===== src/rtl/cpu_types_pkg.sv =====
// -----------------------------------------------------------------------------
// cpu_types_pkg
//   Shared types for the single-cycle MIPS datapath. This file holds the memory
//   arbiter additions:
//     arbstate_t       - arbiter FSM states
//     acckind_t        - kind of the access latched at grant time
//     ARB_TIMEOUT_WORD - read data returned when an access times out
//     acc_is_read()    - true for accesses that return load data
// -----------------------------------------------------------------------------
package cpu_types_pkg;

   typedef enum logic [1:0] {
      IDLE,
      IACC,
      DACC,
      DONE
   } arbstate_t;

   typedef enum logic [1:0] {
      ACC_IFETCH,
      ACC_DREAD,
      ACC_DWRITE
   } acckind_t;

   localparam logic [31:0] ARB_TIMEOUT_WORD = 32'hBAD1BAD1;

   function automatic logic acc_is_read(input acckind_t k);
      return (k != ACC_DWRITE);
   endfunction

endpackage


===== src/rtl/arb_timeout_counter.sv =====
// -----------------------------------------------------------------------------
// arb_timeout_counter
//   Saturating up-counter with synchronous clear. o_expired is high while the
//   count equals MAX; the count never wraps.
//   Ports:
//     i_clk      clock
//     i_rst      synchronous active-high reset (count -> 0)
//     i_clr      synchronous clear (count -> 0), wins over i_inc
//     i_inc      increment enable
//     o_expired  count == MAX
// -----------------------------------------------------------------------------
module arb_timeout_counter #(
   parameter int MAX = 64
) (
   input  logic i_clk,
   input  logic i_rst,
   input  logic i_clr,
   input  logic i_inc,
   output logic o_expired
);

   localparam int CW = (MAX < 1) ? 1 : $clog2(MAX + 1);

   logic [CW-1:0] r_cnt;

   assign o_expired = (r_cnt == CW'(MAX));

   always_ff @(posedge i_clk) begin
      if (i_rst) begin
         r_cnt <= '0;
      end else if (i_clr) begin
         r_cnt <= '0;
      end else if (i_inc && !o_expired) begin
         r_cnt <= r_cnt + CW'(1);
      end
   end

endmodule


===== src/rtl/memory_arbiter.sv =====
// -----------------------------------------------------------------------------
// memory_arbiter
//   Shares one single-ported RAM between instruction fetch and data access.
//   One request is latched per access; RAM strobes come from registered state;
//   completion is reported by a one-cycle ihit/dhit pulse with registered load
//   data. An access with no ramready is aborted and sets the sticky err flag.
//
//   Optional feature macro: ARB_FAIRNESS_EN
//     defined   - after STARVE_MAX consecutive data grants made while iREN is
//                 high, the next arbitration goes to the instruction path.
//     undefined - strict data priority.
//
//   Ports:
//     CLK, RST                  clock, synchronous active-high reset
//     iREN, iaddr               instruction read request / address
//     ihit, iload               fetch complete pulse / fetched word (held)
//     dREN, dWEN, daddr, dstore data read/write request, address, write data
//     dhit, dload               data complete pulse / loaded word (held)
//     ramREN, ramWEN            RAM strobes
//     ramaddr, ramstore         RAM address / write data (0 outside accesses)
//     ramload, ramready         RAM read data / completion pulse
//     err                       sticky timeout flag
// -----------------------------------------------------------------------------
module memory_arbiter
   import cpu_types_pkg::*;
#(
   parameter int TIMEOUT    = 64,
   parameter int STARVE_MAX = 4
) (
   input  logic        CLK,
   input  logic        RST,
   input  logic        iREN,
   input  logic [31:0] iaddr,
   output logic        ihit,
   output logic [31:0] iload,
   input  logic        dREN,
   input  logic        dWEN,
   input  logic [31:0] daddr,
   input  logic [31:0] dstore,
   output logic        dhit,
   output logic [31:0] dload,
   output logic        ramREN,
   output logic        ramWEN,
   output logic [31:0] ramaddr,
   output logic [31:0] ramstore,
   input  logic [31:0] ramload,
   input  logic        ramready,
   output logic        err
);

   arbstate_t   r_state;
   acckind_t    r_kind;
   logic [31:0] r_addr;
   logic [31:0] r_store;
   logic [31:0] r_iload;
   logic [31:0] r_dload;
   logic        r_err;

   arbstate_t   w_next;
   logic        w_grant;
   acckind_t    w_gkind;
   logic        w_capture;
   logic        w_abort;
   logic        w_acc;
   logic        w_tmo_exp;
   logic        w_starved;
   logic [31:0] w_rdata;

   assign w_acc = (r_state == IACC) || (r_state == DACC);

   // The count holds the wait cycles already spent in the access (0 in the
   // first strobe cycle). It passes TIMEOUT-1 with no ramready and the abort
   // fires on the following cycle, placing the hit TIMEOUT+1 cycles after the
   // first strobe cycle.
   arb_timeout_counter #(.MAX(TIMEOUT)) u_tmo (
      .i_clk     (CLK),
      .i_rst     (RST),
      .i_clr     (w_grant),
      .i_inc     (w_acc),
      .o_expired (w_tmo_exp)
   );

`ifdef ARB_FAIRNESS_EN
   logic w_stv_inc;
   logic w_stv_clr;

   // Only data grants that pass over a waiting fetch count toward starvation.
   always_comb begin
      w_stv_inc = w_grant && (w_gkind != ACC_IFETCH) && iREN;
      w_stv_clr = w_grant && !w_stv_inc;
   end

   arb_timeout_counter #(.MAX(STARVE_MAX)) u_stv (
      .i_clk     (CLK),
      .i_rst     (RST),
      .i_clr     (w_stv_clr),
      .i_inc     (w_stv_inc),
      .o_expired (w_starved)
   );
`else
   assign w_starved = 1'b0;
`endif

   // Next-state and grant decision.
   always_comb begin
      w_next    = r_state;
      w_grant   = 1'b0;
      w_gkind   = ACC_IFETCH;
      w_capture = 1'b0;
      w_abort   = 1'b0;
      case (r_state)
         IDLE: begin
            if (w_starved && iREN) begin
               w_grant = 1'b1;
               w_gkind = ACC_IFETCH;
               w_next  = IACC;
            end else if (dWEN) begin
               // dREN together with dWEN is served as a write
               w_grant = 1'b1;
               w_gkind = ACC_DWRITE;
               w_next  = DACC;
            end else if (dREN) begin
               w_grant = 1'b1;
               w_gkind = ACC_DREAD;
               w_next  = DACC;
            end else if (iREN) begin
               w_grant = 1'b1;
               w_gkind = ACC_IFETCH;
               w_next  = IACC;
            end
         end
         IACC, DACC: begin
            // ramready wins if it coincides with the timeout
            if (ramready) begin
               w_capture = 1'b1;
               w_next    = DONE;
            end else if (w_tmo_exp) begin
               w_abort = 1'b1;
               w_next  = DONE;
            end
         end
         DONE:    w_next = IDLE;
         default: w_next = IDLE;
      endcase
   end

   assign w_rdata = w_capture ? ramload : ARB_TIMEOUT_WORD;

   always_ff @(posedge CLK) begin
      if (RST) begin
         r_state <= IDLE;
         r_kind  <= ACC_IFETCH;
         r_addr  <= '0;
         r_store <= '0;
         r_iload <= '0;
         r_dload <= '0;
         r_err   <= 1'b0;
      end else begin
         r_state <= w_next;
         if (w_grant) begin
            r_kind <= w_gkind;
            if (w_gkind == ACC_IFETCH) begin
               r_addr  <= iaddr;
               r_store <= '0;
            end else begin
               r_addr  <= daddr;
               r_store <= dstore;
            end
         end
         if ((w_capture || w_abort) && acc_is_read(r_kind)) begin
            if (r_kind == ACC_IFETCH) r_iload <= w_rdata;
            else                      r_dload <= w_rdata;
         end
         if (w_abort) r_err <= 1'b1;
      end
   end

   assign ramREN   = w_acc && acc_is_read(r_kind);
   assign ramWEN   = (r_state == DACC) && (r_kind == ACC_DWRITE);
   assign ramaddr  = w_acc ? r_addr  : '0;
   assign ramstore = w_acc ? r_store : '0;
   assign ihit     = (r_state == DONE) && (r_kind == ACC_IFETCH);
   assign dhit     = (r_state == DONE) && (r_kind != ACC_IFETCH);
   assign iload    = r_iload;
   assign dload    = r_dload;
   assign err      = r_err;

endmodule

===== config.mk =====
export PLATFORM = asap7
export DESIGN_NAME = memory_arbiter
export DESIGN_NICKNAME = d
export VERILOG_FILES = /design/src/rtl/cpu_types_pkg.sv /design/src/rtl/arb_timeout_counter.sv /design/src/rtl/memory_arbiter.sv
export SDC_FILE = /design/constraint.sdc
export NUM_CORES = 1
export LEC_CHECK = 0
export BUFFER_PORTS_ARGS = -buffer_cell BUFx3_ASAP7_75t_R
export CORE_AREA = 1.2 1.2 20.8 21
export CORNER = BC
export DETAILED_ROUTE_END_ITERATION = 10
export DIE_AREA = 0 0 22 22.2
export GPL_ROUTABILITY_DRIVEN = 0
export PLACE_DENSITY = 0.55
export SYNTH_ARGS = -nofsm -noshare
export SYNTH_HDL_FRONTEND = slang
export SYNTH_SLANG_ARGS = --single-unit
export TNS_END_PERCENT = 10

===== constraint.sdc =====
# times in ps, capacitances in fF
create_clock -name CLK -period 240 [get_ports CLK]
set_clock_uncertainty 20 [all_clocks]
set_input_delay 48 -clock CLK [delete_from_list [all_inputs] [get_ports CLK]]
set_output_delay 48 -clock CLK [all_outputs]
set_load 0.5 [all_outputs]

==> results_dict.tcl, run 1 <==
set metrics [dict create \
    status "finished with violations" \
    violations "setup timing" \
    syn_inst 732 \
    rows 72 \
    cap_violations 0 \
    synth.area.top_cells "DFFHQNx1 43%, AND2x2 9.8%, AOI221x1 7.8%, INVx1 7.2%, AO21x1 4.9%" \
    cts-htree-levels 4 \
    wl_per_cell_um 1.990 \
    arrival_ps 209 \
    finalHoldViolCount 0 \
    async_reset_ff_share_pct 0 \
    die_y_um 22.20 \
    vdd_drop_max_v 0.007848 \
    io_buffer_count 266 \
    syn_avg_cell_area_sq_um 0.1286 \
    slew-limit-headroom_pct 80.01 \
    pwr_density_cell_mw_per_mm2 22640 \
    finalSetupViolCount 68 \
    placed_area_sq_um 119.7 \
    synth_area_sq_um 94.14 \
    insertion_delay_ps 65 \
    synth_area_leader_cell "DFFHQNx1" \
    worst_slew_pin_slew_ps 63.96 \
    coreArea_sq_um 380.0 \
    cts_sinks 140 \
    place_hpwl_um 1911 \
    synthTopCellsByCount "155 x INVx1, 140 x DFFHQNx1, 105 x AND2x2, 53 x AO21x1, 47 x BUFx2" \
    grt_setup_unrepaired "true" \
    path_class "reg -> out" \
    crit_path_start_kind "flop" \
    fin_nets 1372 \
    fmax_ghz 3.614 \
    slew_violations 0 \
    critPathMaxFanout 17 \
    cts.clk_slew.worst_paths_ps 15 \
    cts_buffer_depth 2 \
    syn_to_final_growth_pct 56.17 \
    first_global_vias 8552 \
    syn-num-nets 866 \
    drt_iter0_drc 198 \
    dr.pass1.iters 4 \
    fill_cells 1781 \
    via_per_inst 6.111 \
    crit_path_end_kind "primary output" \
    ys_ff_latch 140 \
    ios 267 \
    fin_crit_sh_pct 115.3 \
    final_area_sq_um 147.0 \
    multiInputGateArea_sq_um 42.24 \
    post-place-cells 1107 \
    finalPower_uw 3329 \
    die_w_um 22 \
    synth_cell_types 30 \
    fin_ws_ps -36.66 \
    fp.dieArea_sq_um 488.4 \
    holdCritPathClass "in -> reg" \
    synth_seq_area_share_pct 43.36 \
    diodes 0 \
    drive_gt1_share_pct 56.64 \
    via_count 8519 \
    synth_top_area_share_pct 43.36 \
    stdcell_count 1394 \
    yosysWarnings 1 \
    cts_buffers 17 \
    grt_overflow 0 \
    synth_most_common_cell "INVx1" \
    root_buffer "BUFx4" \
    wirelength_um 2774 \
    cts_tree "done" \
    power.leakage_uw 0.09622 \
    synth_ff_type "DFFHQNx1" \
    cp_data_required_time_ps 172 \
    drc 0 \
    final_util_pct 38.69 \
    start_util_pct 24.77 \
    ff_latch_area_sq_um 40.82 \
    grt_pass1_wl_um 4238 \
    grt_max_degree 42 \
    ant_nets 0 \
    grtUsageTotal_pct 6.809 \
    min_period_ps 276.7 \
]
[power breakdown]
part	internal, uW	switching [uW]	leakage (uW)
Sequential	1080	51.2	0.0229
Clock	733	378	0.00616
Combinational	597	495	0.0671
[repair_timing]
| action | 4_1_cts | 5_1_grt |
|---|---|---|
| cloned | 0 | 1 |
| gates resized for setup | 4 | 37 |
| pin swaps | 3 | 9 |
| setup endpoints to repair | 68 | 75 |
| setup buffers | 3 | 0 |
| hold buffers | 229 | 23 |
| endpoints found under the hold margin | 132 | 24 |
[layer usage]
| metal | part of all wire [%] | wire length (um) | vias to the layer above | GRT usage, % |
|---|---|---|---|---|
| M1 | - | - | 3475 | - |
| M2 | 39 | 1082 | 4427 | 14.41 |
| M3 | 47 | 1301 | 454 | 13.44 |
| M4 | 8.6 | 238 | 163 | 2.960 |
| M5 | 5.5 | 152 | 0 | 2.485 |
| M6 | 0 | 0 | 0 | 0 |
| M7 | 0 | 0 | - | 0 |
[kinds of logic after synthesis]
family,synth area share (%)
buf+inv,12.89
flops,43.36
xor+xnor,0.6814
simple gates,18.82
compound gates,24.25
[flip-flops by register name (all words and copies together), names as in the netlist]
signal and flops:
iload 32, r_store 32, u_tmo.r_cnt 7, r_kind 2, r_addr 32, r_state 2
err 1, dload 32
[layout make-up]
cell class / instances / area share [%]
multi-input combinational: 373 / 28.73
clock inverter: 3 / 0.1983
clock buffer: 28 / 4.185
tap: 144 / 2.856
inverter: 155 / 4.631
sequential: 140 / 27.77
timing repair buffer: 551 / 31.63
[through the flow]
stage / TNS (ps) / setup slack (ps) / hold WS, ps
global route: -2868 / -46.10 / -0.3974
floorplan: 0 / 2.857 / 20.67
detailed placement: 0 / 22.44 / 21.98
global placement: 0 / 21.41 / 22.29
CTS: -2105 / -35.36 / -12.11
finish: -2198 / -36.66 / 3.266
[cell usage in the layout (no fill, tap or decap), types with 8 or more instances in the layout]
master | synthesis | layout
INVx1 | 155 | 154
BUFx3 | 9 | 269
AND5x1 | 30 | 30
BUFx10 | 0 | 17
AO32x1 | 35 | 35
DFFHQNx1 | 140 | 140
AND2x4 | 1 | 18
AO21x2 | 8 | 8
OAI21x1 | 8 | 8
BUFx6f | 7 | 25
AO22x1 | 32 | 32
NOR2x1 | 31 | 30
AO21x1 | 53 | 53
AOI221x1 | 36 | 36
AND2x2 | 105 | 88
BUFx2 | 47 | 253
[path summary, 6_finish.rpt]
kind               from           to  slack, ps  cells past startpoint
max reg2reg  r_state[0]    r_addr[0]          7                      8
min          ramload[5]     iload[5]          3                      4
min reg2reg   iload[22]    iload[22]         23                      1
max          r_state[0]  ramstore[7]        -37                      4
[worst max-delay path: stages, from the launching register on]
cell and delay [ps]:
DFFHQNx1 42, XOR2x2 40, BUFx4f 24, AND2x2 19, BUFx3 12
Note: power is estimated with default switching activity, not from simulation.
==> inputs of run 2 (changes only) <==
--- a/config.mk
+++ b/config.mk
@@ -10,8 +10,7 @@
 export CORNER = BC
 export DETAILED_ROUTE_END_ITERATION = 10
 export DIE_AREA = 0 0 22 22.2
-export GPL_ROUTABILITY_DRIVEN = 0
-export PLACE_DENSITY = 0.55
+export PLACE_DENSITY = 0.54
 export SYNTH_ARGS = -nofsm -noshare
 export SYNTH_HDL_FRONTEND = slang
 export SYNTH_SLANG_ARGS = --single-unit
==> constraint.sdc (replaced) <==
# times in ps, capacitances in fF
create_clock -name CLK -period 335 [get_ports CLK]
set_clock_uncertainty 20 [all_clocks]
set_input_delay 67 -clock CLK [delete_from_list [all_inputs] [get_ports CLK]]
set_output_delay 67 -clock CLK [all_outputs]
set_load 0.5 [all_outputs]
==> run 2 against run 1 <==
Effect of this change: the flow now finishes without violations; register-to-register slack gained 75 ps; utilization shrank 5.1 points; sequential power shrank 28%; wire length shrank 5.3%; count of clock-buffer cells in the layout shrank 3; hold slack gained 3.9 ps; final cell count shrank 15%; global-route usage shrank 0.36 points; power shrank 36%; first-iteration DRC count shrank 31%; sequential share of layout area grew 4.2 points; critical endpoint is now ramaddr[25].
==> results_dict.tcl, run 2 (synthesis gave the netlist of run 1 again) <==
set metrics [dict create \
    drive_gt1_share_pct 47.44 \
    cts_buffer_depth 2 \
    fill_cells 1816 \
    critPathMaxFanout 15 \
    via_per_inst 6.563 \
    path_class "reg -> out" \
    slew_violations 0 \
    wl_per_cell_um 2.224 \
    insertion_delay_ps 64 \
    grt_max_degree 67 \
    final_area_sq_um 127.6 \
    cp_data_required_time_ps 248 \
    routabilityCongestion 0.5249 \
    finalSetupTns_ps 0 \
    finalHoldViolCount 0 \
    grt_overflow 0 \
    coreArea_sq_um 380.0 \
    final_cell_mix "281 x BUFx3, 155 x INVx1, 140 x DFFHQNx1" \
    wirelength_um 2626 \
    via_count 7751 \
    cts_sinks 140 \
    finalSetupViolCount 0 \
    drc 0 \
    arrival_ps 227 \
    cts-htree-levels 4 \
    fin_nets 1159 \
    ant_nets 0 \
    cts_setup_buffers 0 \
    pwr_density_cell_mw_per_mm2 16620 \
    grtUsageTotal_pct 6.446 \
    rows 72 \
    dr.pass1.iters 4 \
    cts.clk_slew.worst_paths_ps 14 \
    io_buffer_count 266 \
    placed_area_sq_um 118.3 \
    root_buffer "BUFx4" \
    diodes 0 \
    power.leakage_uw 0.08083 \
    final_common_cell "BUFx3" \
    min_period_ps 313.6 \
    drt_iter0_drc 136 \
    worst_slew_pin_slew_ps 229.6 \
    first_global_vias 7416 \
    fp.dieArea_sq_um 488.4 \
    place_hpwl_um 1857 \
    slew-limit-headroom_pct 28.26 \
    die_w_um 22 \
    syn_to_final_growth_pct 35.57 \
    vdd_drop_max_v 0.004868 \
    fin_crit_sh_pct 93.61 \
    crit_path_end_kind "primary output" \
    status "finished clean" \
    holdWs_ps 7.215 \
    crit_path_start_kind "flop" \
    cap_violations 0 \
    fmax_ghz 3.189 \
    cts_buffers 17 \
    ios 267 \
    grt_pass1_wl_um 3943 \
    holdCritPathClass "in -> reg" \
    start_util_pct 24.77 \
    die_y_um 22.20 \
    cts.repair.resized 0 \
    cts_tree "done" \
    grt_setup_unrepaired "false" \
]
## run 2: area by class of cell
class	instances	area, sq um	share of cell area, %
Clock buffer	25	4.884	3.827
Tap cell	144	4.199	3.290
Timing Repair Buffer	337	29.03	22.74
Inverter	155	6.780	5.312
Sequential cell	140	40.82	31.99
Multi-Input combinational cell	374	41.36	32.41
Clock inverter	6	0.5540	0.4341
## run 2: final timing paths
kind	from	endpoint	slack [ps]	cells past startpoint
worst min register to register	iload[15]	iload[15]	23	1
worst min-delay path	iaddr[17]	r_addr[17]	7	3
worst max-delay path	r_state[1]	ramaddr[25]	21	4
worst max register to register	u_tmo.r_cnt[0]	dload[13]	82	5
## run 2: worst max-delay path: stages (launching register included)
cell and delay, ps:
DFFHQNx1 49, XOR2x2 50, BUFx3 30, AND2x2 19, BUFx3 12
## run 2: per-stage QoR
step | util [%] | setup slack [ps] | total power, uW | instances
2_1_floorplan | - | 78.86 | 1258 | 732
3_3_place_gp | 31.13 | 77.73 | 1443 | 1098
3_5_place_dp | 31.13 | 76.20 | 1442 | 1098
4_1_cts | 33.54 | 5.803 | 2142 | 1180
5_1_grt | 33.59 | 7.038 | 2198 | 1181
6_report | 33.59 | 21.39 | 2121 | 1181
## run 2: what timing repair did
| item | CTS | global route |
|---|---|---|
| hold buffers | 51 | 0 |
| setup endpoints to repair | 0 | 5 |
| endpoints found under the hold margin | 69 | 0 |
## run 2: power by group
group	switching, uW	internal (uW)	total, uW
Clock	274	415	689
Combinational	306	314	621
Sequential	40.2	770	810
Total	621	1500	2120
## run 2: metal layers
metal	vias to the layer above	part of all wire, %	global-route usage (%)	routed length (um)
M7	-	0	0	0
M2	4048	39	13.96	1037
M6	0	0	0	0
M1	3049	-	-	-
M3	481	45	11.87	1169
M5	2	6.2	2.651	162
M4	171	9.7	3.269	256
==> inputs of run 3 (changes only) <==
--- a/config.mk
+++ b/config.mk
@@ -6,10 +6,10 @@
 export NUM_CORES = 1
 export LEC_CHECK = 0
 export BUFFER_PORTS_ARGS = -buffer_cell BUFx3_ASAP7_75t_R
-export CORE_AREA = 1.2 1.2 20.8 21
+export CORE_AREA = 2.5 2.5 22.1 22.3
 export CORNER = BC
 export DETAILED_ROUTE_END_ITERATION = 10
-export DIE_AREA = 0 0 22 22.2
+export DIE_AREA = 0 0 24.6 24.8
 export PLACE_DENSITY = 0.54
 export SYNTH_ARGS = -nofsm -noshare
 export SYNTH_HDL_FRONTEND = slang
==> run 3 against run 2 <==
Effect of this change: first-iteration DRC count rose by 13%; cell area fell by 0.22%; via count fell by 1.4%; combinational power fell by 0.6%; global-route usage fell by 0.66 points; final cell count fell by 0.25%; count of clock-buffer cells in the layout rose by 1.
==> results_dict.tcl, run 3 (synthesis gave the netlist of run 1 again) <==
set metrics [dict create \
    status "finished clean" \
    crit_path_start_kind "flop" \
    min_period_ps 323.1 \
    drc 0 \
    diodes 0 \
    wl_per_cell_um 2.518 \
    grt_max_degree 65 \
    crit_path_end_kind "primary output" \
    cp_data_required_time_ps 248 \
    place_hpwl_um 2204 \
    ant_nets 0 \
    routabilityCongestion 0.5311 \
    grt_setup_unrepaired "false" \
    cts-htree-levels 4 \
    final_common_cell "BUFx3" \
    fin_crit_sh_pct 96.43 \
    grtUsageTotal_pct 5.782 \
    first_global_vias 7347 \
    ios 267 \
    fmax_ghz 3.095 \
    cts_buffers 17 \
    critPathMaxFanout 31 \
    cts_sinks 140 \
    dr.pass1.iters 4 \
    start_util_pct 24.77 \
    fp.dieArea_sq_um 610.1 \
    grt_pass1_wl_um 4371 \
    rows 72 \
    finalHoldViolCount 0 \
    finalSetupViolCount 0 \
    drt_iter0_drc 154 \
    syn_to_final_growth_pct 35.28 \
    via_count 7645 \
    insertion_delay_ps 63 \
    cts_tree "done" \
    cts.clk_slew.worst_paths_ps 12 \
    path_class "reg -> out" \
    fin_nets 1155 \
    holdCritPathClass "in -> reg" \
    coreArea_sq_um 380.0 \
    worst_slew_pin_slew_ps 196.3 \
    power.leakage_uw 0.08064 \
    pwr_density_cell_mw_per_mm2 16790 \
    vdd_drop_max_v 0.004215 \
    finalSetupTns_ps 0 \
    grt_overflow 0 \
    die_y_um 24.80 \
    cts.repair.resized 0 \
    cts_setup_buffers 0 \
    via_per_inst 6.490 \
    cts_buffer_depth 2 \
    cap_violations 0 \
    die_w_um 24.60 \
    final_cell_mix "281 x BUFx3, 155 x INVx1, 140 x DFFHQNx1" \
    wirelength_um 2966 \
    arrival_ps 236 \
    io_buffer_count 266 \
    root_buffer "BUFx4" \
    drive_gt1_share_pct 47.39 \
    holdWs_ps 6.986 \
    slew_violations 0 \
    slew-limit-headroom_pct 38.65 \
]
==> run 3: path summary, 6_finish.rpt <==
path / start / depth (start not counted) / slack, ps / endpoint
max reg2reg: u_tmo.r_cnt[0] / 5 / 67 / iload[23]
max: r_state[1] / 4 / 12 / ramstore[24]
min: iREN / 3 / 7 / r_state[0]
min reg2reg: iload[4] / 1 / 23 / iload[4]
==> run 3: timing repair <==
| item | in CTS | in global routing |
|---|---|---|
| endpoints found under the setup margin | 0 | 1 |
| hold buffers | 50 | 0 |
| hold endpoints to repair | 68 | 0 |
==> run 3: critical path, cell delays in order (launching register included) <==
cell and delay [ps]:
DFFHQNx1 41, XOR2x2 54, BUFx6f 31, AND2x2 21, BUFx3 12
==> run 3: cell type report <==
cell class | instances | area [sq um]
sequential | 140 | 40.82
fill | 1770 | 252.7
clock buffer | 26 | 5.205
inverter | 155 | 6.780
multi-input combinational | 373 | 41.19
clock inverter | 6 | 0.4957
timing repair buffer | 334 | 28.66
tap | 144 | 4.199
==> run 3: routing by layer <==
| layer | share of wire, % | up-vias | GRT usage, % | routed length [um] |
|---|---|---|---|---|
| M1 | - | 3042 | - | - |
| M2 | 36 | 3984 | 10.99 | 1075 |
| M3 | 42 | 437 | 10.26 | 1245 |
| M4 | 12 | 182 | 3.984 | 360 |
| M5 | 9.6 | 0 | 3.487 | 284 |
| M6 | 0 | 0 | 0 | 0 |
| M7 | 0 | - | 0 | 0 |
==> run 3: metrics by stage <==
stage	cells	power, uW	area (sq um)	utilization (%)	setup WS (ps)
floorplan	732	1258	94.14	-	78.86
global placement	1096	1439	118.0	31.05	73.58
detailed placement	1096	1439	118.0	31.05	72.67
CTS	1178	2161	127.4	33.51	8.270
global route	1178	2216	127.4	33.51	0.1658
finish	1178	2138	127.4	33.51	11.95
==> run 3: report_power, final <==
| part | internal [uW] | switching, uW | total, uW |
|---|---|---|---|
| combinational | 308 | 309 | 617 |
| sequential | 770 | 38.5 | 809 |
| clock | 441 | 272 | 712 |
| total | 1520 | 619 | 2140 |
